`config.mk`:
```
export PLATFORM = asap7
export DESIGN_NAME = rps_match_controller_flat
export DESIGN_NICKNAME = d
export VERILOG_FILES = /design/src/rtl/rps_match_if.sv /design/src/rtl/rps_match_controller.sv /design/src/flat_wrapper.sv
export SDC_FILE = /design/constraint.sdc
export NUM_CORES = 1
export LEC_CHECK = 0
export ABC_CLOCK_PERIOD_IN_PS = 470
export BUFFER_PORTS_ARGS = -buffer_cell BUFx4_ASAP7_75t_R
export CAP_MARGIN = 40
export CORE_ASPECT_RATIO = 2
export CORE_MARGIN = 1
export CORE_UTILIZATION = 60
export CORNER = TC
export DETAILED_ROUTE_END_ITERATION = 10
export HOLD_SLACK_MARGIN = 2.0
export PLACE_DENSITY = 0.89
export SKIP_CTS_REPAIR_TIMING = 1
export SLEW_MARGIN = 20
export SYNTH_ARGS = -nofsm -noshare
export SYNTH_HDL_FRONTEND = slang
export SYNTH_SLANG_ARGS = --single-unit
```
`constraint.sdc`:
```
# times in ps, capacitances in fF
create_clock -name clk -period 470 [get_ports clk]
set_input_delay 70.5 -clock clk [delete_from_list [all_inputs] [get_ports clk]]
set_output_delay 70.5 -clock clk [all_outputs]
set_load 3 [all_outputs]
```
`src/rtl/rps_match_if.sv`:
```
// Player handshakes, evaluator link and match status between the controller and its surroundings.
// The master modport is the controller side; slave is the player/evaluator/observer side.
interface rps_match_if;
  logic       match_start;
  logic       p1_valid;
  logic [1:0] p1_move;
  logic       p1_ready;
  logic       p2_valid;
  logic [1:0] p2_move;
  logic       p2_ready;
  logic       eval_start;
  logic [1:0] eval_p1_move;
  logic [1:0] eval_p2_move;
  logic [1:0] eval_winner;
  logic [2:0] eval_state;
  logic       round_valid;
  logic [1:0] round_result;
  logic [3:0] p1_score;
  logic [3:0] p2_score;
  logic [3:0] round_cnt;
  logic       match_done;
  logic [1:0] match_winner;
  logic       busy;

  modport master (
    input  match_start, p1_valid, p1_move, p2_valid, p2_move, eval_winner, eval_state,
    output p1_ready, p2_ready, eval_start, eval_p1_move, eval_p2_move,
           round_valid, round_result, p1_score, p2_score, round_cnt,
           match_done, match_winner, busy
  );

  modport slave (
    output match_start, p1_valid, p1_move, p2_valid, p2_move, eval_winner, eval_state,
    input  p1_ready, p2_ready, eval_start, eval_p1_move, eval_p2_move,
           round_valid, round_result, p1_score, p2_score, round_cnt,
           match_done, match_winner, busy
  );
endinterface

```
`src/rtl/rps_match_controller.sv`:
```
// Best-of-N rock-paper-scissors match sequencer wrapped around a single-round evaluator.
// Collects both moves, runs the evaluator handshake (or forfeits on timeout), scores and ends the match.
module rps_match_controller #(
  parameter int unsigned ROUNDS_TO_WIN = 2,
  parameter int unsigned MAX_ROUNDS    = 9,
  parameter int unsigned MOVE_TIMEOUT  = 15
) (
  input  logic         clk,
  input  logic         reset,
  rps_match_if.master  bus
);

  localparam int unsigned CNT_W = 4;
  localparam int unsigned TMO_W = 8;

  localparam logic [CNT_W-1:0] CNT_SAT  = '1;
  localparam logic [CNT_W-1:0] WIN_TGT  = CNT_W'(ROUNDS_TO_WIN);
  localparam logic [CNT_W-1:0] ROUND_MX = CNT_W'(MAX_ROUNDS);
  localparam logic [TMO_W:0]   TMO_LIM  = (TMO_W+1)'(MOVE_TIMEOUT);
  localparam logic [2:0]       EV_IDLE  = 3'b000;
  localparam logic [2:0]       EV_EVAL  = 3'b001;

  typedef enum logic [2:0] {
    IDLE     = 3'd0,
    COLLECT  = 3'd1,
    EVAL_REQ = 3'd2,
    RELEASE  = 3'd3,
    SCORE    = 3'd4,
    DONE     = 3'd5
  } state_t;

  state_t           state;
  logic [TMO_W-1:0] tmo_cnt;
  logic             p1_got;
  logic             p2_got;
  logic [1:0]       win_q;

  logic             p1_take_c, p2_take_c, p1_has_c, p2_has_c, tmo_hit_c;
  logic [TMO_W:0]   tmo_inc_c;
  logic [1:0]       verdict_c;
  logic [CNT_W-1:0] p1_next_c, p2_next_c, cnt_next_c;

  // Acceptance, timeout and the scoring applied on SCORE entry (timeout forfeit or evaluator verdict)
  always_comb begin
    p1_take_c  = bus.p1_valid && bus.p1_ready;
    p2_take_c  = bus.p2_valid && bus.p2_ready;
    p1_has_c   = p1_got || p1_take_c;
    p2_has_c   = p2_got || p2_take_c;
    tmo_inc_c  = {1'b0, tmo_cnt} + (TMO_W+1)'(1);
    tmo_hit_c  = tmo_inc_c >= TMO_LIM;
    verdict_c  = (state == COLLECT) ? (p1_has_c ? 2'b01 : 2'b10) : win_q;
    p1_next_c  = bus.p1_score;
    p2_next_c  = bus.p2_score;
    cnt_next_c = bus.round_cnt;
    if (verdict_c == 2'b01 && bus.p1_score != CNT_SAT) p1_next_c = bus.p1_score + CNT_W'(1);
    if (verdict_c == 2'b10 && bus.p2_score != CNT_SAT) p2_next_c = bus.p2_score + CNT_W'(1);
    if (verdict_c != 2'b11 && bus.round_cnt != CNT_SAT) cnt_next_c = bus.round_cnt + CNT_W'(1);
  end

  always_ff @(posedge clk or posedge reset) begin
    if (reset) begin
      state            <= IDLE;
      tmo_cnt          <= '0;
      p1_got           <= 1'b0;
      p2_got           <= 1'b0;
      win_q            <= '0;
      bus.p1_ready     <= 1'b0;
      bus.p2_ready     <= 1'b0;
      bus.eval_start   <= 1'b0;
      bus.eval_p1_move <= '0;
      bus.eval_p2_move <= '0;
      bus.round_valid  <= 1'b0;
      bus.round_result <= '0;
      bus.p1_score     <= '0;
      bus.p2_score     <= '0;
      bus.round_cnt    <= '0;
      bus.match_done   <= 1'b0;
      bus.match_winner <= '0;
      bus.busy         <= 1'b0;
    end else begin
      bus.round_valid <= 1'b0;
      case (state)
        IDLE, DONE: begin
          if (bus.match_start) begin
            state            <= COLLECT;
            tmo_cnt          <= '0;
            p1_got           <= 1'b0;
            p2_got           <= 1'b0;
            bus.p1_ready     <= 1'b1;
            bus.p2_ready     <= 1'b1;
            bus.eval_p1_move <= '0;
            bus.eval_p2_move <= '0;
            bus.round_result <= '0;
            bus.p1_score     <= '0;
            bus.p2_score     <= '0;
            bus.round_cnt    <= '0;
            bus.match_done   <= 1'b0;
            bus.match_winner <= '0;
            bus.busy         <= 1'b1;
          end
        end
        COLLECT: begin
          if (p1_take_c) begin
            bus.eval_p1_move <= bus.p1_move;
            p1_got           <= 1'b1;
            bus.p1_ready     <= 1'b0;
          end
          if (p2_take_c) begin
            bus.eval_p2_move <= bus.p2_move;
            p2_got           <= 1'b1;
            bus.p2_ready     <= 1'b0;
          end
          if (p1_has_c && p2_has_c) begin
            state          <= EVAL_REQ;
            bus.eval_start <= 1'b1;
          end else if (tmo_hit_c) begin
            // A lone submitter wins by forfeit; with no moves at all the round is void
            tmo_cnt <= '0;
            if (p1_has_c || p2_has_c) begin
              state            <= SCORE;
              bus.p1_ready     <= 1'b0;
              bus.p2_ready     <= 1'b0;
              bus.round_valid  <= 1'b1;
              bus.round_result <= verdict_c;
              bus.p1_score     <= p1_next_c;
              bus.p2_score     <= p2_next_c;
              bus.round_cnt    <= cnt_next_c;
            end
          end else begin
            tmo_cnt <= tmo_inc_c[TMO_W-1:0];
          end
        end
        EVAL_REQ: begin
          if (bus.eval_state == EV_EVAL) begin
            win_q          <= bus.eval_winner;
            bus.eval_start <= 1'b0;
            state          <= RELEASE;
          end
        end
        RELEASE: begin
          if (bus.eval_state == EV_IDLE) begin
            state            <= SCORE;
            bus.round_valid  <= 1'b1;
            bus.round_result <= verdict_c;
            bus.p1_score     <= p1_next_c;
            bus.p2_score     <= p2_next_c;
            bus.round_cnt    <= cnt_next_c;
          end
        end
        SCORE: begin
          if (bus.p1_score == WIN_TGT || bus.p2_score == WIN_TGT || bus.round_cnt == ROUND_MX) begin
            state            <= DONE;
            bus.match_done   <= 1'b1;
            bus.busy         <= 1'b0;
            bus.match_winner <= (bus.p1_score == WIN_TGT) ? 2'b01 :
                                (bus.p2_score == WIN_TGT) ? 2'b10 : 2'b00;
          end else begin
            state            <= COLLECT;
            tmo_cnt          <= '0;
            p1_got           <= 1'b0;
            p2_got           <= 1'b0;
            bus.eval_p1_move <= '0;
            bus.eval_p2_move <= '0;
            bus.p1_ready     <= 1'b1;
            bus.p2_ready     <= 1'b1;
          end
        end
        default: state <= IDLE;
      endcase
    end
  end

endmodule

```
`src/flat_wrapper.sv`:
```
// flat-port wrapper written by rule: the top's interface ports become plain ports
module rps_match_controller_flat 
#(
  parameter int unsigned ROUNDS_TO_WIN = 2,
  parameter int unsigned MAX_ROUNDS    = 9,
  parameter int unsigned MOVE_TIMEOUT  = 15
)
  (clk, reset, bus_match_start, bus_p1_valid, bus_p1_move, bus_p2_valid, bus_p2_move, bus_eval_winner, bus_eval_state, bus_p1_ready, bus_p2_ready, bus_eval_start, bus_eval_p1_move, bus_eval_p2_move, bus_round_valid, bus_round_result, bus_p1_score, bus_p2_score, bus_round_cnt, bus_match_done, bus_match_winner, bus_busy);
  rps_match_if bus_i ();
  input  logic clk;
  input  logic reset;
  input wire logic [$bits(bus_i.match_start)-1:0] bus_match_start;
  input wire logic [$bits(bus_i.p1_valid)-1:0] bus_p1_valid;
  input wire logic [$bits(bus_i.p1_move)-1:0] bus_p1_move;
  input wire logic [$bits(bus_i.p2_valid)-1:0] bus_p2_valid;
  input wire logic [$bits(bus_i.p2_move)-1:0] bus_p2_move;
  input wire logic [$bits(bus_i.eval_winner)-1:0] bus_eval_winner;
  input wire logic [$bits(bus_i.eval_state)-1:0] bus_eval_state;
  output wire logic [$bits(bus_i.p1_ready)-1:0] bus_p1_ready;
  output wire logic [$bits(bus_i.p2_ready)-1:0] bus_p2_ready;
  output wire logic [$bits(bus_i.eval_start)-1:0] bus_eval_start;
  output wire logic [$bits(bus_i.eval_p1_move)-1:0] bus_eval_p1_move;
  output wire logic [$bits(bus_i.eval_p2_move)-1:0] bus_eval_p2_move;
  output wire logic [$bits(bus_i.round_valid)-1:0] bus_round_valid;
  output wire logic [$bits(bus_i.round_result)-1:0] bus_round_result;
  output wire logic [$bits(bus_i.p1_score)-1:0] bus_p1_score;
  output wire logic [$bits(bus_i.p2_score)-1:0] bus_p2_score;
  output wire logic [$bits(bus_i.round_cnt)-1:0] bus_round_cnt;
  output wire logic [$bits(bus_i.match_done)-1:0] bus_match_done;
  output wire logic [$bits(bus_i.match_winner)-1:0] bus_match_winner;
  output wire logic [$bits(bus_i.busy)-1:0] bus_busy;
  assign bus_i.match_start = bus_match_start;
  assign bus_i.p1_valid = bus_p1_valid;
  assign bus_i.p1_move = bus_p1_move;
  assign bus_i.p2_valid = bus_p2_valid;
  assign bus_i.p2_move = bus_p2_move;
  assign bus_i.eval_winner = bus_eval_winner;
  assign bus_i.eval_state = bus_eval_state;
  assign bus_p1_ready = bus_i.p1_ready;
  assign bus_p2_ready = bus_i.p2_ready;
  assign bus_eval_start = bus_i.eval_start;
  assign bus_eval_p1_move = bus_i.eval_p1_move;
  assign bus_eval_p2_move = bus_i.eval_p2_move;
  assign bus_round_valid = bus_i.round_valid;
  assign bus_round_result = bus_i.round_result;
  assign bus_p1_score = bus_i.p1_score;
  assign bus_p2_score = bus_i.p2_score;
  assign bus_round_cnt = bus_i.round_cnt;
  assign bus_match_done = bus_i.match_done;
  assign bus_match_winner = bus_i.match_winner;
  assign bus_busy = bus_i.busy;
  rps_match_controller #(.ROUNDS_TO_WIN(ROUNDS_TO_WIN), .MAX_ROUNDS(MAX_ROUNDS), .MOVE_TIMEOUT(MOVE_TIMEOUT)) u_core (.clk(clk), .reset(reset), .bus(bus_i));
endmodule
```
`asap7_excerpts/config.mk`:
```
# Excerpt of asap7/config.mk
# The design's config.mk overrides what is set with ?=.
export DONT_USE_CELLS          = *x1p*_ASAP7* *xp*_ASAP7*
export DONT_USE_CELLS          += SDF* ICG*
export PLACE_DENSITY ?= 0.60
export MIN_ROUTING_LAYER       ?= M2
export MIN_CLK_ROUTING_LAYER   ?= M4
export MAX_ROUTING_LAYER       ?= M7
```
`asap7_excerpts/tech.lef`:
```
# Excerpt of asap7/lef/asap7_tech_1x_201209.lef
LAYER M2
  TYPE ROUTING ;
  DIRECTION HORIZONTAL ;
  WIDTH 0.018 ;
  PITCH 0.045 0.036 ;
END M2
LAYER M3
  TYPE ROUTING ;
  DIRECTION VERTICAL ;
  PITCH 0.036 ;
  WIDTH 0.018 ;
END M3
LAYER M4
  TYPE ROUTING ;
  DIRECTION HORIZONTAL ;
  PITCH 0.048 ;
  WIDTH 0.024 ;
END M4
LAYER M5
  TYPE ROUTING ;
  DIRECTION VERTICAL ;
  PITCH 0.048 ;
  WIDTH 0.024 ;
END M5
LAYER M6
  TYPE ROUTING ;
  DIRECTION HORIZONTAL ;
  PITCH 0.064 ;
  WIDTH 0.032 ;
END M6
LAYER M7
  TYPE ROUTING ;
  DIRECTION VERTICAL ;
  PITCH 0.064 ;
  WIDTH 0.032 ;
  TYPE ROUTING ;
  DIRECTION VERTICAL ;
END M7
# Excerpt of asap7/lef/asap7sc7p5t_28_R_1x_220121a.lef
SITE asap7sc7p5t
  CLASS CORE ;
  SIZE 0.054 BY 0.270 ;
END asap7sc7p5t
```
`asap7_excerpts/setRC.tcl`:
```
# Excerpt of asap7/setRC.tcl
# kohm/um and fF/um, for estimates until the routed wires are extracted.
set_layer_rc -layer M2 -resistance 4.62311E-02 -capacitance 1.84542E-01
set_layer_rc -layer M3 -resistance 3.63251E-02 -capacitance 1.53955E-01
set_layer_rc -layer M4 -resistance 2.03083E-02 -capacitance 1.89434E-01
set_layer_rc -layer M5 -resistance 1.93005E-02 -capacitance 1.71593E-01
set_layer_rc -layer M6 -resistance 1.18619E-02 -capacitance 1.76146E-01
set_layer_rc -layer M7 -resistance 1.25311E-02 -capacitance 1.47030E-01
set_wire_rc -signal -resistance 3.23151E-02 -capacitance 1.73323E-01
set_wire_rc -clock -resistance 5.13971E-02 -capacitance 1.44549E-01
```
`asap7_excerpts/cells.lib`:
```
/* An excerpt, not the whole library; the values are those that the flow read. It holds, for a
   selection of cell families, the type with the most total area after synthesis (run 1). It also
   covers part of the worst setup path after layout (run 1). Delay tables are given for some arcs of
   that path. Where several tables fit an arc's edges, the slowest sets its delay; tables that set
   no delay on this path are left out. The other tables are samples, cut to their first index
   points. All files have the units and conditions of the first. Everything else is left out. */
/* asap7/lib/NLDM/asap7sc7p5t_AO_RVT_TT_nldm_211120.lib.gz */
library (asap7sc7p5t_AO_RVT_TT_nldm_211120) {
  delay_model : table_lookup;
  capacitive_load_unit (1,ff);
  leakage_power_unit : "1pW";
  time_unit : "1ps";
  voltage_unit : "1V";
  input_threshold_pct_fall : 50;
  input_threshold_pct_rise : 50;
  nom_temperature : 25;
  nom_voltage : 0.7;
  output_threshold_pct_fall : 50;
  output_threshold_pct_rise : 50;
  slew_lower_threshold_pct_fall : 10;
  slew_lower_threshold_pct_rise : 10;
  slew_upper_threshold_pct_fall : 90;
  slew_upper_threshold_pct_rise : 90;
  operating_conditions (PVT_0P7V_25C) {
    process : 1;
    temperature : 25;
    voltage : 0.7;
  }
  lu_table_template (delay_template_7x7_x1) {
    variable_1 : input_net_transition;
    variable_2 : total_output_net_capacitance;
  }
  cell (AO21x1_ASAP7_75t_R) {
    area : 0.08748;
    leakage_power () {
      value : 121.333;
    }
    pin (Y) {
      direction : output;
      function : "(A1 * A2) + (B)";
    }
    pin (A1) {
      direction : input;
      capacitance : 0.556025;
      rise_capacitance : 0.556025;
      fall_capacitance : 0.547479;
    }
    pin (A2) {
      direction : input;
      capacitance : 0.57002;
      rise_capacitance : 0.57002;
      fall_capacitance : 0.56961;
    }
    pin (B) {
      direction : input;
      capacitance : 0.570737;
      rise_capacitance : 0.56451;
      fall_capacitance : 0.570737;
    }
  }
  cell (AO32x1_ASAP7_75t_R) {
    area : 0.11664;
    pin (Y) {
      direction : output;
      function : "(A1 * A2 * A3) + (B1 * B2)";
      timing () {
        related_pin : "A2";
        timing_sense : positive_unate;
        timing_type : combinational;
        when : "(A1 * A3 * B1 * !B2)";
        cell_fall (delay_template_7x7_x1) {
          index_1 ("5, 10, 20, 40, 80, 160, 320");
          index_2 ("0.72, 1.44, 2.88, 5.76, 11.52, 23.04, 46.08");
          values ( \
            "27.9101, 31.3193, 37.0162, 47.084, 66.0722, 103.543, 178.255", \
            "29.265, 32.6726, 38.382, 48.4406, 67.4479, 104.912, 179.625", \
            "31.847, 35.2684, 40.9667, 51.0312, 70.0348, 107.504, 182.214", \
            "36.9044, 40.3343, 46.0531, 56.0601, 75.1261, 112.592, 187.307", \
            "44.726, 48.3124, 54.225, 64.4389, 83.5407, 121.023, 195.726", \
            "56.2879, 60.1572, 66.3762, 76.8244, 96.0623, 133.644, 208.389", \
            "73.5703, 77.9102, 84.6239, 95.5315, 115.037, 152.609, 227.491" \
          );
        }
      }
    }
    pin (A1) {
      direction : input;
      capacitance : 0.502399;
      rise_capacitance : 0.498511;
      fall_capacitance : 0.502399;
    }
    pin (A2) {
      direction : input;
      capacitance : 0.416872;
      rise_capacitance : 0.416872;
      fall_capacitance : 0.413182;
    }
    pin (A3) {
      direction : input;
      capacitance : 0.465327;
      rise_capacitance : 0.465327;
      fall_capacitance : 0.461051;
    }
    pin (B1) {
      direction : input;
      capacitance : 0.443051;
      rise_capacitance : 0.443051;
      fall_capacitance : 0.443037;
    }
    pin (B2) {
      direction : input;
      capacitance : 0.401133;
      rise_capacitance : 0.401133;
      fall_capacitance : 0.395474;
    }
  }
}
/* asap7/lib/NLDM/asap7sc7p5t_INVBUF_RVT_TT_nldm_220122.lib.gz */
library (asap7sc7p5t_INVBUF_RVT_TT_nldm_211120) {
  cell (INVx1_ASAP7_75t_R) {
    area : 0.04374;
    leakage_power () {
      value : 51.1588;
    }
    pin (Y) {
      direction : output;
      function : "!A";
    }
    pin (A) {
      direction : input;
      capacitance : 0.619928;
      rise_capacitance : 0.619928;
      fall_capacitance : 0.619647;
    }
  }
}
/* asap7/lib/NLDM/asap7sc7p5t_SEQ_RVT_TT_nldm_220123.lib */
library (asap7sc7p5t_SEQ_RVT_TT_nldm_220123) {
  power_lut_template (passive_power_template_7x1) {
    variable_1 : input_transition_time;
  }
  cell (DFFASRHQNx1_ASAP7_75t_R) {
    area : 0.37908;
    leakage_power () {
      value : 288.555;
    }
    pin (QN) {
      direction : output;
      function : "IQN";
    }
    pin (CLK) {
      direction : input;
      capacitance : 0.462899;
      rise_capacitance : 0.462899;
      fall_capacitance : 0.461096;
      internal_power () {
        when : "(!D * !RESETN * !SETN * !QN)";
        rise_power (passive_power_template_7x1) {
          index_1 ("5, 10, 20");
          values ( \
            "0.267014, 0.264108, 0.259228" \
          );
        }
      }
    }
    pin (D) {
      direction : input;
      capacitance : 0.561679;
      rise_capacitance : 0.561679;
      fall_capacitance : 0.558755;
    }
    pin (RESETN) {
      direction : input;
      capacitance : 0.73979;
      rise_capacitance : 0.73979;
      fall_capacitance : 0.737324;
    }
    pin (SETN) {
      direction : input;
      capacitance : 1.07945;
      rise_capacitance : 1.07724;
      fall_capacitance : 1.07945;
    }
    ff (IQN,IQNN) {
      clear : "!SETN";
      clocked_on : "CLK";
      next_state : "!D";
      preset : "!RESETN";
    }
  }
}
/* asap7/lib/NLDM/asap7sc7p5t_SIMPLE_RVT_TT_nldm_211120.lib.gz */
library (asap7sc7p5t_SIMPLE_RVT_TT_nldm_211120) {
  lu_table_template (delay_template_7x7_x1) {
    variable_1 : input_net_transition;
    variable_2 : total_output_net_capacitance;
  }
  power_lut_template (power_template_7x7_x1) {
    variable_1 : input_transition_time;
    variable_2 : total_output_net_capacitance;
  }
  cell (NAND2x1_ASAP7_75t_R) {
    area : 0.08748;
    pin (Y) {
      direction : output;
      function : "(!A) + (!B)";
      timing () {
        related_pin : "B";
        timing_sense : negative_unate;
        timing_type : combinational;
        cell_rise (delay_template_7x7_x1) {
          index_1 ("5, 10, 20, 40, 80, 160, 320");
          index_2 ("0.72, 1.44, 2.88, 5.76, 11.52, 23.04, 46.08");
          values ( \
            "8.419, 11.4826, 17.3441, 28.825, 51.5979, 97.0323, 187.847", \
            "10.162, 13.1686, 19.0423, 30.5922, 53.3917, 98.8044, 189.635", \
            "13.3084, 16.7799, 22.6515, 34.1504, 57.0868, 102.469, 193.251", \
            "17.7759, 22.5123, 29.8862, 41.8162, 64.6018, 110.272, 200.694", \
            "24.1527, 30.6965, 40.686, 55.8825, 79.3889, 124.63, 215.237", \
            "33.4962, 42.2914, 56.0224, 77.1194, 108.249, 155.287, 246.146", \
            "47.5216, 58.9688, 78.0247, 106.629, 149.89, 212.137, 307.112" \
          );
        }
      }
    }
    pin (A) {
      direction : input;
      capacitance : 0.990183;
      rise_capacitance : 0.990183;
      fall_capacitance : 0.953971;
    }
    pin (B) {
      direction : input;
      capacitance : 0.990331;
      rise_capacitance : 0.988843;
      fall_capacitance : 0.990331;
    }
  }
  cell (NOR2x2_ASAP7_75t_R) {
    area : 0.1458;
    pin (Y) {
      direction : output;
      function : "(!A * !B)";
      timing () {
        related_pin : "B";
        timing_sense : negative_unate;
        timing_type : combinational;
        cell_fall (delay_template_7x7_x1) {
          index_1 ("5, 10, 20, 40, 80, 160, 320");
          index_2 ("1.44, 2.88, 5.76, 11.52, 23.04, 46.08, 92.16");
          values ( \
            "7.57852, 10.0167, 14.8267, 24.2517, 43.0262, 80.4816, 155.398", \
            "9.17407, 11.6296, 16.5004, 25.9813, 44.7766, 82.1907, 157.094", \
            "11.8038, 14.945, 20.0166, 29.4381, 48.2054, 85.619, 160.568", \
            "15.4181, 19.7415, 26.3428, 36.6075, 55.2911, 92.6431, 167.442", \
            "20.3562, 26.1443, 35.2838, 48.8873, 69.9344, 107.437, 181.927", \
            "27.1927, 35.0518, 47.4939, 66.1956, 94.2054, 136.107, 210.979", \
            "36.7279, 47.3142, 63.9741, 89.743, 127.333, 184.934, 269.099" \
          );
        }
      }
    }
    pin (A) {
      direction : input;
      capacitance : 1.93079;
      rise_capacitance : 1.86264;
      fall_capacitance : 1.93079;
    }
    pin (B) {
      direction : input;
      capacitance : 2.05083;
      rise_capacitance : 2.05083;
      fall_capacitance : 2.04352;
    }
  }
  cell (OR3x1_ASAP7_75t_R) {
    area : 0.08748;
    leakage_power () {
      value : 98.7865;
    }
    pin (Y) {
      direction : output;
      function : "(A) + (B) + (C)";
      internal_power () {
        related_pin : "C";
        rise_power (power_template_7x7_x1) {
          index_1 ("5, 10, 20");
          index_2 ("0.72, 1.44");
          values ( \
            "0.0965984, 0.10064", \
            "0.0930368, 0.0970033", \
            "0.0893297, 0.0924312" \
          );
        }
      }
    }
    pin (A) {
      direction : input;
      capacitance : 0.591509;
      rise_capacitance : 0.591509;
      fall_capacitance : 0.589412;
    }
    pin (B) {
      direction : input;
      capacitance : 0.553062;
      rise_capacitance : 0.541743;
      fall_capacitance : 0.553062;
    }
    pin (C) {
      direction : input;
      capacitance : 0.553348;
      rise_capacitance : 0.540973;
      fall_capacitance : 0.553348;
    }
  }
}
```
* Word level (Yosys, flattened, before mapping)
Cells that the tools add are included.
** Cells by class
- Mux-type cells :: 79
- Reduce and logical (&&, ||, !) cells :: 27
- Equal/unequal tests :: 28
- Order comparisons :: 1
- $add $sub $neg :: 4
** Operators by type and width (number)
- $mux 4 :: 16
- $pmux 4 s3 :: 3
- $mux 8 :: 4
- $mux 2 :: 13
- $pmux 8 s3 :: 1
- $mux 1 :: 22
- $mux 3 :: 7
- $pmux 2 s3 :: 3
- $pmux 3 s5 :: 1
- $add 4x1->4 const B :: 3
- $ne 2x1->1 const B :: 6
- $ne 2x2->1 const B :: 6
- $ne 4x4->1 const B :: 3
- $pmux 1 s3 :: 4
- $reduce_and 4->1 :: 3
- $add 8x1->9 const B :: 1
- $ge 9x4->1 const B :: 1
- $reduce_and 3->1 :: 3
- $eq 4x2->1 const B :: 2
- $pmux 1 s2 :: 4
- $eq 3x1->1 const B :: 2
- $eq 3x2->1 const B :: 2
- $eq 3x3->1 const B :: 2
- $logic_and 1x1->1 :: 6
- 14 further kinds :: 21
** Storage, ports and cells
- Bits of input ports :: 14
- Logic and storage cells :: 157
- Bits in registers :: 41

* Logic depth before layout (Yosys ltp)
Gate-level depths: netlist (run 1).
- Word-level depth :: 11
- Gate-level depth with buffers :: 9

* Worst setup path before layout (run 1)
OpenSTA, ideal clock, no wires.
- Path kind :: register to register
- From :: reg u_core.state[1]
- To :: reg, netlist name u_core.bus.p2_score[3]
- Arrival :: 275.5 ps
- Setup slack :: 166.9 ps
- Stages on the path, launching flop included :: 9
- Setup time :: 27.6 ps
- Period minus slack after synthesis :: 303.1 ps
- Path buffers :: 3
- Cell sequence :: DFFASRHQNx1 > BUFx4f > OR4x1 > AND3x1 > AO221x1 > BUFx6f > BUFx6f > OR4x1 > AOI22x1
** Between the ends
- Cells in the longest elaborated chain, start to end :: 9
- Elaborated cells on any way between the ends :: 21
- Those cells by class :: eq/ne: 9; mux: 7; reduce/logical: 5
** Ends and longest elaborated chain
- start: declaration :: line rps_match_controller.sv:32 : state_t state;
- start signal: assignment :: line rps_match_controller.sv:62 : state <= IDLE;
- start signal: assignment :: line rps_match_controller.sv:85 : state <= COLLECT;
- start signal: assignment :: line rps_match_controller.sv:114 : state <= EVAL_REQ;
- $eq 3x1->1 :: line rps_match_controller.sv:51, rps_match_controller.sv:82
- $mux 2 :: line rps_match_controller.sv:51 : verdict_c = (state == COLLECT) ? (p1_has_c ? 2'b01 : 2'b10) : win_q;
- $eq 2x2->1 :: line rps_match_controller.sv:56 : if (verdict_c == 2'b10 && bus.p2_score != CNT_SAT) p2_next_c = bus.p2_score + CNT_W'(1);
- $logic_and 1x1->1 :: line rps_match_controller.sv:56
- $mux 4 :: line rps_match_controller.sv:56
- $mux 4 :: line rps_match_controller.sv:119 : if (p1_has_c || p2_has_c) begin
- $mux 4 :: line rps_match_controller.sv:116 : end else if (tmo_hit_c) begin
- $mux 4 :: line rps_match_controller.sv:113 : if (p1_has_c && p2_has_c) begin
- $pmux 4 s3 :: line rps_match_controller.sv:82 : case (state)
Several ways; a longest one is shown, not always the timed one. The select of a mux whose other input is x is not followed.
A chain may end at the register's enable or synchronous reset.

* Worst setup path after layout (run 1)
- From :: reg u_core.state[2]
- To :: reg, netlist name u_core.bus.p1_score[1]
** Between the ends
- Cells in the longest elaborated chain, start to end :: 9
- Elaborated cells on any way between the ends :: 21
- Those cells by class :: eq/ne: 9; mux: 7; reduce/logical: 5
** Ends and longest elaborated chain
- $eq 3x1->1 :: line rps_match_controller.sv:51, rps_match_controller.sv:82
- $mux 2 :: line rps_match_controller.sv:51
- $eq 2x1->1 :: line rps_match_controller.sv:55 : if (verdict_c == 2'b01 && bus.p1_score != CNT_SAT) p1_next_c = bus.p1_score + CNT_W'(1);
- $logic_and 1x1->1 :: line rps_match_controller.sv:55
- $mux 4 :: line rps_match_controller.sv:55
- $mux 4 :: line rps_match_controller.sv:119
- $mux 4 :: line rps_match_controller.sv:116
- $mux 4 :: line rps_match_controller.sv:113
- $pmux 4 s3 :: line rps_match_controller.sv:82
Several ways; a longest one is shown, not always the timed one. The select of a mux whose other input is x is not followed.

* The excerpt's cells in the synthesized netlist (run 1)
** Cells by type
- DFFASRHQNx1 :: number 37, total area 14.026 um^2
- OR3x1 :: number 17, total area 1.487 um^2
- INVx1 :: number 33, total area 1.443 um^2
- AO21x1 :: number 16, total area 1.400 um^2
- NAND2x1 :: number 14, total area 1.225 um^2
- AO32x1 :: number 4, total area 0.467 um^2
- NOR2x2 :: number 2, total area 0.292 um^2
- other types (30) :: number 113, total area 13.370 um^2
- total :: number 236, total area 33.709 um^2

* Slew, load and delay along the final worst setup path (run 1)
With extracted wires. A load is pins plus wire; the timer also models wire resistance, so a delay can differ from the table's value at that load.
** Launch
- Path kind :: register to register
- Launch clock arrival :: 52.3 ps
** Arc by arc
- DFFASRHQNx1 :: timing arc CLK->QN, edges rise->rise, wire delay to the input 0.0 ps, input slew 30.0 ps, fanout 9, output load 8.36 fF, arc delay 97.4 ps, output arrival 149.7 ps
- INVx2 :: timing arc A->Y, edges rise->fall, wire delay to the input 0.9 ps, input slew 88.4 ps, fanout 3, output load 2.78 fF, arc delay 23.0 ps, output arrival 173.6 ps
- NAND2x1 :: timing arc B->Y, edges fall->rise, wire delay to the input 0.3 ps, input slew 27.5 ps, fanout 2, output load 1.21 fF, arc delay 17.6 ps, output arrival 191.6 ps
- AND4x2 :: timing arc C->Y, edges rise->rise, wire delay to the input 0.1 ps, input slew 31.0 ps, fanout 6, output load 6.07 fF, arc delay 52.8 ps, output arrival 244.5 ps
- AO221x1 :: timing arc C->Y, edges rise->rise, wire delay to the input 1.2 ps, input slew 39.7 ps, fanout 17, output load 15.23 fF, arc delay 84.7 ps, output arrival 330.3 ps
- NOR2x2 :: timing arc B->Y, edges rise->fall, wire delay to the input 3.0 ps, input slew 146.1 ps, fanout 8, output load 7.98 fF, arc delay 51.8 ps, output arrival 385.2 ps
- AO32x1 :: timing arc A2->Y, edges fall->fall, wire delay to the input 0.7 ps, input slew 61.4 ps, fanout 1, output load 0.73 fF, arc delay 41.1 ps, output arrival 427.1 ps
** At the end point
- Arrival :: 427.1 ps
- Data required time :: 518.1 ps
- Setup slack :: 91.0 ps

==> run summary, run 1 <==
Along the worst path, the maximum fanout reaches 17. The class of the tightest hold or removal check is input pin to register. The flow ran to the end, and the final reports show no timing, DRC or antenna violations. The category of the critical setup timing path is register to register.

By area the synthesized netlist is led by DFFASRHQNx1 42%, OR3x1 4.4%, INVx1 4.3%. The share of the clock period used by the worst path came out at 80.6%. The placed wire-length estimate is 521 um.

Among all cell types in the netlist, the one instantiated most often is DFFASRHQNx1. In this run the mean area of a mapped cell was 0.143 um^2. The die outline width is 7.30 um. For this run, the top clock speed supported by timing is 2.64 GHz.

The number of nets with antenna violations after routing came out at 0. The count of antenna diodes in the layout came out at 0. The tool flagged a number of max-cap violations equal to 0. After synthesis, the share of flip-flops with an asynchronous set or reset is 100%. The critical path goes through INVx2 > NAND2x1 > AND4x2 > AO221x1 > NOR2x2 > AO32x1. The tightest slew margin relative to the limit came out at 49.8%. The number of distinct standard cells referenced by the synthesized netlist is 37. The cell total after placement came out at 379. The floorplan die area is 92.0 um^2. The area share of the leading cell type in the synthesized netlist came out at 41.6%. Overall power consumption after layout is estimated at 557 uW. The hold violation count in the final report is 0. The warning count from the yosys run is 1.

The mean routed wirelength per cell is 1.65 um. The final RePlAce weighted congestion is 0.515. The buffer depth of the longest clock path is 2. The measured slew at the worst slew-check pin is 161 ps. The total power density per cell area is 13600 nW/um^2. The area added between synthesis and finish came out at 21.4%. The sequential share of the synthesized area came out at 41.6%. For this block, the routed nets add up to 637 um of wire.

The number of top-level pins came out at 40. Across all layers, the routed design uses 2433 vias. For this run, the total global-route usage over all layers was measured as 9.01%. Setup repair after global routing left no endpoint under its margin. The max-slew violation count is 0. Together, buffers and inverters on the worst path number 1. The delay of the slowest cell on the worst path came out at 97 ps. Setup violations remaining at the end of the flow were counted as 0. The clock reaches the later pin of the worst-skew pair after 53 ps. The depth of the CTS H-tree is 2. The number of nets in the finished design came out at 324. The total of fill cells in the finished design came out at 288. The clock transition at the registers of the reported paths came out at 31 ps. The synthesized netlist cell count is 236. In this run the tool buffered the top-level ports with 39 buffer cells. The leakage power is 28.6 nW. The final setup TNS is 0 ps. Entering global routing, the biggest net connects 20 pins. The required time reported for the critical path endpoint came out at 518 ps. The die outline height is 12.6 um. The critical path capture point type is a register. The flop and latch count out of synthesis came out at 37. After floorplanning, the core was sized to cover 53.7 um^2. On the critical path, the stage with the largest delay is an instance of DFFASRHQNx1. The number of search-and-repair iterations in the first detailed-routing pass is 4. The ratio of cells with drive above 1 in the final layout came out at 30.2%.

TritonCTS built the clock tree. The number of placement rows came out at 38. Summed over all instances, the cell type with the most area after synthesis is DFFASRHQNx1.

The first global-routing pass estimated 1.06 mm of wire. The via count of the first global-routing pass came out at 2345. The arrival time of the worst setup path came out at 427 ps. The final cell utilization of the core is 76.1%.

Timing analysis after detailed placement gives a worst setup slack of 100 ps. The root buffer selected by CTS is BUFx2. For this run the aggregate overflow at the end of global routing stands at 0. The initial standard-cell utilization of the core came out at 62.7%.

The starting DRC count in detailed routing came out at 53. The number of CTS-inserted buffers came out at 5. The sink count of the clock tree came out at 37. The clock skew after layout is 4.89 ps. The mapped netlist covers 33.7 um^2.

The cell family contributing the most delay on the critical path is compound AO/OA/AOI/OAI gates. In the routed layout, each cell is associated on average with a via count of 6.29. The most used flip-flop cell after synthesis is DFFASRHQNx1. The least setup slack across all paths after layout came out at 91.0 ps. VDD sags by at most 0.00587 V.

The number of design rule violations left after detail routing is 0. In the synthesized netlist, the cells that appear most often are 37 x DFFASRHQNx1, 33 x INVx1, 17 x OR3x1. After the flow finishes, the layout carries non-filler instances totaling 387. The clock period minus worst slack is 379 ps. The worst setup path is launched from a register.
[flip-flops by register name (all words and copies together), names as in the netlist]
name	cells
u_core.bus.p1_score	4
u_core.bus.p2_score	4
u_core.bus.round_cnt	4
u_core.tmo_cnt	4
u_core.state	3
u_core.bus.eval_p1_move	2
u_core.bus.eval_p2_move	2
u_core.bus.match_winner	2
u_core.bus.round_result	2
u_core.win_q	2
u_core.bus.busy	1
u_core.bus.eval_start	1
u_core.bus.match_done	1
u_core.bus.p1_ready	1
u_core.bus.p2_ready	1
u_core.bus.round_valid	1
u_core.p1_got	1
u_core.p2_got	1
[worst paths after layout]
| path | from | end | slack, ps | cells after the start |
|---|---|---|---|---|
| hold / removal | bus_p1_move[0] | u_core.bus.eval_p1_move[0] | 41 | 2 |
| setup / recovery | u_core.state[2] | u_core.bus.p1_score[1] | 91 | 6 |
| hold reg to reg | u_core.bus.busy | u_core.bus.busy | 57 | 1 |
| max in group asynchronous | reset | u_core.state[1] | 314 | 3 |
| setup reg to reg | u_core.state[2] | u_core.bus.p1_score[1] | 91 | 6 |
| min in group asynchronous | reset | u_core.bus.eval_p1_move[0] | 55 | 2 |
[power breakdown]
group          internal (mW)  switching, mW
logic                  0.155          0.198
clock network         0.0170         0.0285
registers              0.121         0.0372
[cells in the final DEF (no fill, tap or decap)]
cell | Yosys | final
OA211x2 | 2 | 2
AO221x1 | 1 | 1
OR3x1 | 17 | 17
BUFx3 | 0 | 2
OAI21x1 | 10 | 10
OR2x2 | 1 | 1
AOI21x1 | 8 | 8
OA21x2 | 9 | 9
AOI221x1 | 2 | 2
MAJx2 | 1 | 1
BUFx4 | 0 | 39
OR4x1 | 8 | 8
INVx2 | 5 | 5
AO21x1 | 16 | 16
NOR3x2 | 1 | 1
INVx5 | 1 | 1
AND4x1 | 7 | 7
AO22x1 | 1 | 1
AO32x1 | 4 | 4
OA31x2 | 4 | 4
NAND2x1 | 14 | 14
NOR2x1 | 6 | 6
TIEHIx1 | 1 | 37
DFFASRHQNx1 | 37 | 37
AND2x2 | 5 | 5
AOI22x1 | 4 | 4
AND3x1 | 8 | 8
OR5x1 | 2 | 2
INVx1 | 33 | 33
NOR2x2 | 2 | 2
AND4x2 | 1 | 1
BUFx2 | 3 | 8
AND2x4 | 3 | 3
AND3x2 | 2 | 2
AOI211x1 | 2 | 2
AO22x2 | 8 | 8
[cell type report]
| cell class | count | area, um^2 | area share, % |
|---|---|---|---|
| clock buffers | 8 | 0.583 | 1.43 |
| inverters | 39 | 1.84 | 4.49 |
| multi-input cells | 149 | 16.5 | 40.3 |
| flip-flops and latches | 37 | 14.0 | 34.3 |
| well taps | 76 | 2.22 | 5.42 |
| tie cells | 37 | 1.62 | 3.96 |
| repair buffers | 41 | 4.16 | 10.2 |
[kinds of logic (layout without fill, tap and decap cells)]
kind of cell | Yosys count | count (layout) | share of synthesized area, %
compound gates | 71 | 71 | 26.0
fa+ha+maj | 1 | 1 | 0.389
buf+inv | 49 | 88 | 9.39
flops | 37 | 37 | 41.6
other cells | 1 | 37 | 0.130
simple gates | 77 | 77 | 22.4
[metal layers]
| metal | vias up | global-route usage [%] | routed length (um) |
|---|---|---|---|
| M1 | 940 | - | - |
| M2 | 1331 | 15.8 | 178 |
| M6 | 0 | 0 | 0 |
| M3 | 128 | 21.2 | 390 |
| M5 | 0 | 3.18 | 23 |
| M7 | - | 0 | 0 |
| M4 | 34 | 3.00 | 44 |
[stage by stage]
| step | hold slack (ps) | instance area, um^2 |
|---|---|---|
| 4_1_cts | 40.1 | 40.9 |
| 6_report | 40.9 | 40.9 |
| 5_1_grt | 35.4 | 40.9 |
| 3_5_place_dp | 58.8 | 40.3 |
| 2_1_floorplan | 54.8 | 35.3 |
| 3_3_place_gp | 58.3 | 40.3 |
Power figures use the tool's default switching activity.
==> inputs of run 2 (changes only) <==
--- a/config.mk
+++ b/config.mk
@@ -5,16 +5,16 @@
 export SDC_FILE = /design/constraint.sdc
 export NUM_CORES = 1
 export LEC_CHECK = 0
-export ABC_CLOCK_PERIOD_IN_PS = 470
+export ABC_CLOCK_PERIOD_IN_PS = 330
 export BUFFER_PORTS_ARGS = -buffer_cell BUFx4_ASAP7_75t_R
 export CAP_MARGIN = 40
 export CORE_ASPECT_RATIO = 2
 export CORE_MARGIN = 1
-export CORE_UTILIZATION = 60
+export CORE_UTILIZATION = 52
 export CORNER = TC
 export DETAILED_ROUTE_END_ITERATION = 10
 export HOLD_SLACK_MARGIN = 2.0
-export PLACE_DENSITY = 0.89
+export PLACE_DENSITY = 0.82
 export SKIP_CTS_REPAIR_TIMING = 1
 export SLEW_MARGIN = 20
 export SYNTH_ARGS = -nofsm -noshare
==> constraint.sdc (replaced) <==
# times in ps, capacitances in fF
create_clock -name clk -period 330 [get_ports clk]
set_input_delay 49.5 -clock clk [delete_from_list [all_inputs] [get_ports clk]]
set_output_delay 49.5 -clock clk [all_outputs]
set_load 3 [all_outputs]
==> run summary, run 2 (synthesis gave the netlist of run 1 again) <==
The number of CTS-inserted buffers is 5 (unchanged). The required time reported for the critical path endpoint came out at 369 ps (-149 ps). The area added between synthesis and finish came out at 25.3%. TritonCTS built the clock tree. The M3 wirelength from detailed routing came out at 387 um (-0.77%). The clock latency at the later pin of the worst-skew pair is 55 ps (+2 ps). In the layout the commonest cells are 44 x BUFx4, 37 x DFFASRHQNx1, 37 x TIEHIx1. The run finished with clean final reports.

The global-route usage over all layers is 8.19% (-0.82 points). The number of nets in the finished design is 335 (+3.4%). The highest achievable clock rate was 3.25 GHz (+23%). The number of nets with antenna violations after routing was 0 (unchanged). The via count of the first global-routing pass is 2439 (+4.0%). The maximum fanout encountered on the critical timing path came out at 10 (-7). The number of search-and-repair iterations in the first detailed-routing pass is 2 (-2). The vias after detailed routing came out at 2476 (+1.8%).

The total power is 841 uW (+51%). The tightest slew margin relative to the limit came out at 64.1% (+14 points). The total of fill cells in the finished design is 366 (+27%). The count of antenna diodes in the layout is 0 (unchanged). The placed wire-length estimate came out at 528 um (+1.4%). The die outline width is 7.69 um (+5.4%). The minimum hold slack came out at 20.5 ps (-20.4 ps). The critical path capture point type is a register. The share of the clock period used by the worst path is 93.1% (+12 points). The M2 wire length is 189 um (+6.2%). The final-report setup violation count came out at 0 (unchanged).

The ratio of cells with drive above 1 in the final layout came out at 32.4% (+2.2 points). The maximum resistive drop on vdd came to 0.0103 V (+76%). The number of port buffers came out at 39 (unchanged).

The mean routed wirelength per cell came out at 1.62 um (-1.6%). The area after detailed placement came out at 41.5 um^2 (+2.8%). The via-per-instance ratio came out at 6.14 (-2.3%). The category of the critical setup timing path is register to register. The final routed wirelength across all metal layers is 653 um (+2.5%). The depth of the CTS H-tree came out at 2 (unchanged). The clock skew after layout is 3.62 ps (-1.27 ps). The final RePlAce weighted congestion is 0.511 (-0.84%). The path class of the tightest hold or removal check is input pin to register. The leakage power is 30.3 nW (+6.1%). After detailed routing, no signal wire sits above M5. The clock transition at the registers of the reported paths came out at 21 ps (-10 ps). The M4 layer wire length in the routed design is 46 um (+4.5%). The starting DRC count in detailed routing is 28 (-47%). Setup repair after global routing left no endpoint under its margin. The total power density per cell area is 19900 nW/um^2 (+46%). The core box area is 62.2 um^2 (+16%). The number of top-level pins is 40 (unchanged).

The total grt overflow came out at 0 (unchanged). The number of placement rows came out at 41 (+7.9%). The least setup slack across all paths after layout was 22.7 ps (-68.3 ps). The initial standard-cell utilization of the core came out at 54.2% (-8.5 points). The max-slew violation count is 0 (unchanged). The library cell used most frequently in the layout, excluding fill and tap cells, is BUFx4. The arrival time of the worst setup path came out at 346 ps (-81 ps).

The wire length of the first global-routing pass was 1.08 mm (+2.5%). The sink count of the clock tree is 37 (unchanged). The number of maximum-capacitance violations was 0 (unchanged).

The minimum setup slack after placement came out at 22.6 ps (-77.6 ps). The number of design rule violations left after detail routing is 0 (unchanged). The buffer depth of the longest clock path is 2 (unchanged).

The root buffer selected by CTS is BUFx4. The hold violation count in the final report came out at 0 (unchanged). The worst setup path is launched from a register. The die outline height came out at 13.4 um (+6.2%). The floorplan die area is 103 um^2 (+12%). The maximum number of pins on one net before global-route repair came out at 38 (+90%). The post-route standard cell area excluding fillers is 42.2 um^2 (+3.2%). The measured slew at the worst slew-check pin is 115 ps (-45.6 ps).

The clock period minus worst slack came to 307 ps (-71.7 ps). The final setup TNS is 0 ps (unchanged).
## run 2: critical path, stage by stage, from the launching register on
cell and delay, ps:
DFFASRHQNx1 76, BUFx3 34, NAND2x1 17, AND4x2 39, BUFx3 26, NOR3x2 34
NAND2x1 34, AO22x2 26
## run 2: metrics by stage
| step | utilization, % | std cells |
|---|---|---|
| 2_1_floorplan | - | 272 |
| 3_3_place_gp | 66.7 | 396 |
| 3_5_place_dp | 66.7 | 396 |
| 4_1_cts | 67.9 | 403 |
| 5_1_grt | 67.9 | 403 |
| 6_report | 67.9 | 403 |
## run 2: routing by layer
metal / global-route usage (%) / up-vias
M7: 0 / -
M6: 0 / 0
M5: 3.51 / 0
M4: 2.47 / 31
M3: 19.5 / 119
M2: 13.7 / 1365
M1: - / 961
## run 2: path summary, 6_finish.rpt
| check | cells past startpoint | slack [ps] | endpoint | start |
|---|---|---|---|---|
| setup / recovery | 7 | 23 | u_core.bus.eval_p1_move[0] | u_core.state[0] |
| hold / removal | 2 | 21 | u_core.bus.eval_p1_move[1] | bus_p1_move[1] |
| setup reg to reg | 7 | 23 | u_core.bus.eval_p1_move[0] | u_core.state[0] |
| hold reg to reg | 1 | 57 | u_core.bus.round_result[0] | u_core.bus.round_result[0] |
| max in group asynchronous | 3 | 261 | u_core.state[2] | reset |
| min in group asynchronous | 3 | 39 | u_core.bus.eval_p2_move[0] | reset |
## run 2: area by class of cell
class	instances	area [um^2]	share of cell area, %
inverter	39	1.84	4.35
tap	82	2.39	5.66
timing repair buffer	52	5.12	12.1
tie	37	1.62	3.83
clock buffer	7	0.758	1.80
sequential	37	14.0	33.2
multi-input combinational	149	16.5	39.0
## run 2: power breakdown
group | internal, mW | switching [mW] | total [mW]
Clock | 0.0405 | 0.0404 | 0.0809
Sequential | 0.173 | 0.0440 | 0.217
Combinational | 0.245 | 0.298 | 0.543
Total | 0.458 | 0.383 | 0.841
==> inputs of run 3 (changes only) <==
--- a/config.mk
+++ b/config.mk
@@ -5,16 +5,16 @@
 export SDC_FILE = /design/constraint.sdc
 export NUM_CORES = 1
 export LEC_CHECK = 0
-export ABC_CLOCK_PERIOD_IN_PS = 330
+export ABC_CLOCK_PERIOD_IN_PS = 340
 export BUFFER_PORTS_ARGS = -buffer_cell BUFx4_ASAP7_75t_R
 export CAP_MARGIN = 40
 export CORE_ASPECT_RATIO = 2
 export CORE_MARGIN = 1
-export CORE_UTILIZATION = 52
+export CORE_UTILIZATION = 57
 export CORNER = TC
 export DETAILED_ROUTE_END_ITERATION = 10
 export HOLD_SLACK_MARGIN = 2.0
-export PLACE_DENSITY = 0.82
+export PLACE_DENSITY = 0.85
 export SKIP_CTS_REPAIR_TIMING = 1
 export SLEW_MARGIN = 20
 export SYNTH_ARGS = -nofsm -noshare
==> constraint.sdc (replaced) <==
# times in ps, capacitances in fF
create_clock -name clk -period 340 [get_ports clk]
set_input_delay 51 -clock clk [delete_from_list [all_inputs] [get_ports clk]]
set_output_delay 51 -clock clk [all_outputs]
set_load 3 [all_outputs]
==> run summary, run 3 (synthesis gave the netlist of run 1 again) <==
The highest achievable clock rate came out at 3.18 GHz (-2.2%). Leaving out fill and tap cells, the most frequent cells in the layout are 39 x BUFx4, 37 x DFFASRHQNx1, 37 x TIEHIx1. The number of search-and-repair iterations in the first detailed-routing pass was 2 (unchanged). The depth of the worst register-to-register path came out at 6 (-1). On the critical path, the stage with the largest delay is an instance of DFFASRHQNx1. Traced cell by cell, the critical path runs through OR4x1 > AND3x1 > AO221x1 > BUFx6f > OR4x1 > AOI22x1. The placed wire-length estimate came out at 524 um (-0.93%).

The critical path capture point type is a register. The core box area is 56.9 um^2 (-8.5%). The max-slew violation count is 0 (unchanged). The hold violation count in the final report is 0 (unchanged). The wire length of the first global-routing pass came to 1.07 mm (-1.1%). The die outline height came to 12.9 um (-3.8%).

The measured slew at the worst slew-check pin is 113 ps (-1.51 ps). The count of antenna diodes in the layout is 0 (unchanged). The arrival time of the worst setup path is 349 ps (+2 ps). The number of nets with antenna violations after routing came out at 0 (unchanged).

The clock skew after layout is 5.64 ps (+2.02 ps). The via count of the first global-routing pass was 2384 (-2.3%). The number of maximum-capacitance violations is 0 (unchanged). The die outline width came out at 7.44 um (-3.3%). The leakage power came out at 30.4 nW (+0.33%). The global-route usage over all layers is 8.59% (+0.39 points). The final-report setup violation count is 0 (unchanged). The total power is 822 uW (-2.3%).

The most used cell along the critical path is OR4x1. The final RePlAce weighted congestion is 0.538 (+5.4%). The number of port buffers came to 39 (unchanged). The starting DRC count in detailed routing came out at 53 (+89%). The vias after detailed routing is 2455 (-0.85%). The sink count of the clock tree is 37 (unchanged). The critical path starts at u_core.state[1]. The startpoint identified for the worst hold timing path is bus_p1_move[0]. The tightest slew margin relative to the limit is 64.5% (+0.47 points). The worst setup path is launched from a register. The clock transition at the registers of the reported paths came out at 33 ps (+12 ps). The worst hold path terminates at u_core.bus.eval_p1_move[0].

The initial standard-cell utilization of the core came to 59.3% (+5.1 points). In this run the critical register-to-register path is launched from u_core.state[1]. The class of the tightest hold or removal check is input pin to register.

The ratio of cells with drive above 1 in the final layout is 32.2% (-0.21 points). The flow ran to the end, and the final reports show no timing, DRC or antenna violations. The floorplan die area is 95.7 um^2 (-7.0%). The final routed wirelength across all metal layers is 636 um (-2.6%). Setup repair after global routing left no endpoint under its margin. The buffer depth of the longest clock path is 2 (unchanged). The number of buffer and inverter instances along the worst setup path came out at 1 (-1). The number of design rule violations left after detail routing is 0 (unchanged). The number of placement rows came out at 39 (-4.9%). The depth of the CTS H-tree came out at 2 (unchanged).

TritonCTS built the clock tree. Relative to the synthesized area, the layout overhead comes to 25.0%. The maximum resistive drop on vdd is 0.00889 V (-14%).

The share of the clock period used by the worst path came out at 92.4% (-0.75 points). The library cell used most frequently in the layout, excluding fill and tap cells, is BUFx4. The clock latency at the later pin of the worst-skew pair is 54 ps (about the same). The worst register-to-register path ends at u_core.bus.round_cnt[3]. The number of nets in the finished design is 333 (-0.60%). The number of CTS-inserted buffers is 5 (unchanged). The delay of the slowest cell on the worst path came out at 85 ps (+9 ps). The area after detailed placement came out at 41.2 um^2 (-0.56%). The via-per-instance ratio came out at 6.17 (+0.40%). The maximum number of pins on one net before global-route repair came out at 38 (unchanged). The final cell utilization of the core is 74.1% (+6.2 points). The post-route standard cell area excluding fillers is 42.2 um^2 (-0.17%). The critical path's top delay family is simple AND/OR/NAND/NOR gates. The setup path with the least slack is of type register to register. The number of top-level pins is 40 (unchanged).

The clock period minus worst slack is 314 ps (+6.76 ps). The total grt overflow came out at 0 (unchanged). The tree is rooted in a BUFx2. The hold path depth came to 2 (unchanged).

The total power density per cell area came out at 19500 nW/um^2 (-2.1%). The minimum setup slack among reg-to-reg paths came out at 26 ps (+3 ps). The maximum fanout encountered on the critical timing path came to 12 (+2).

The mean routed wirelength per cell is 1.60 um (-1.4%). The required time reported for the critical path endpoint was 375 ps (+6 ps). The final setup TNS is 0 ps (unchanged).
## run 3: cell count changes in the layout (fill, tap and decap cells not counted)
cell / previous run / this run
BUFx6f: 0 / 1
BUFx10: 0 / 1
BUFx3: 13 / 10
BUFx4: 44 / 39
BUFx8: 1 / 2
BUFx2: 1 / 5
## run 3: layer usage
| metal | share of wire, % | routed length [um] | track usage, % | up-vias |
|---|---|---|---|---|
| M1 | - | - | - | 958 |
| M6 | 0 | 0 | 0 | 0 |
| M3 | 58 | 372 | 20.3 | 142 |
| M2 | 29 | 183 | 14.8 | 1324 |
| M7 | 0 | 0 | 0 | - |
| M4 | 8.2 | 52 | 2.61 | 31 |
| M5 | 4.4 | 28 | 3.69 | 0 |
## run 3: cell type report
| type | instances | area [um^2] |
|---|---|---|
| inverter | 39 | 1.84 |
| sequential | 37 | 14.0 |
| tap | 78 | 2.27 |
| multi-input combinational | 149 | 16.5 |
| tie | 37 | 1.62 |
| fill | 312 | 14.7 |
| timing repair buffer | 50 | 5.00 |
| clock buffer | 8 | 0.919 |
## run 3: worst reg2reg max path, stage by stage, from the launching register on
cell and delay, ps:
DFFASRHQNx1 85, OR4x1 44, AND3x1 22, AO221x1 52, BUFx6f 35, OR4x1 42, AOI22x1 16
## run 3: how the worst max path moves through the flow
stage | to | slack (ps) | cells past startpoint
after floorplan | u_core.bus.p2_score[3] | 37 | 8
after global placement | u_core.bus.round_cnt[3] | 26 | 8
after detailed placement | u_core.bus.round_cnt[3] | 23 | 8
after CTS | u_core.bus.round_cnt[3] | 27 | 6
after global routing | u_core.bus.round_cnt[3] | 15 | 6
final | u_core.bus.round_cnt[3] | 26 | 6
## run 3: where the power goes
group	total (mW)	internal [mW]	switching, mW	leakage, nW
clock network	0.0878	0.0467	0.0410	1.13
registers	0.211	0.167	0.0437	5.90
logic	0.523	0.235	0.288	23.4
total	0.822	0.449	0.373	30.4
## run 3: per-stage QoR
step / instances / hold WS, ps / setup slack (ps)
after floorplan: 272 / 54.8 / 36.9
after global placement: 390 / 56.8 / 26.1
after detailed placement: 390 / 57.3 / 23.0
after CTS: 398 / 18.4 / 27.4
after global routing: 398 / 15.5 / 15.1
final: 398 / 19.6 / 26.0
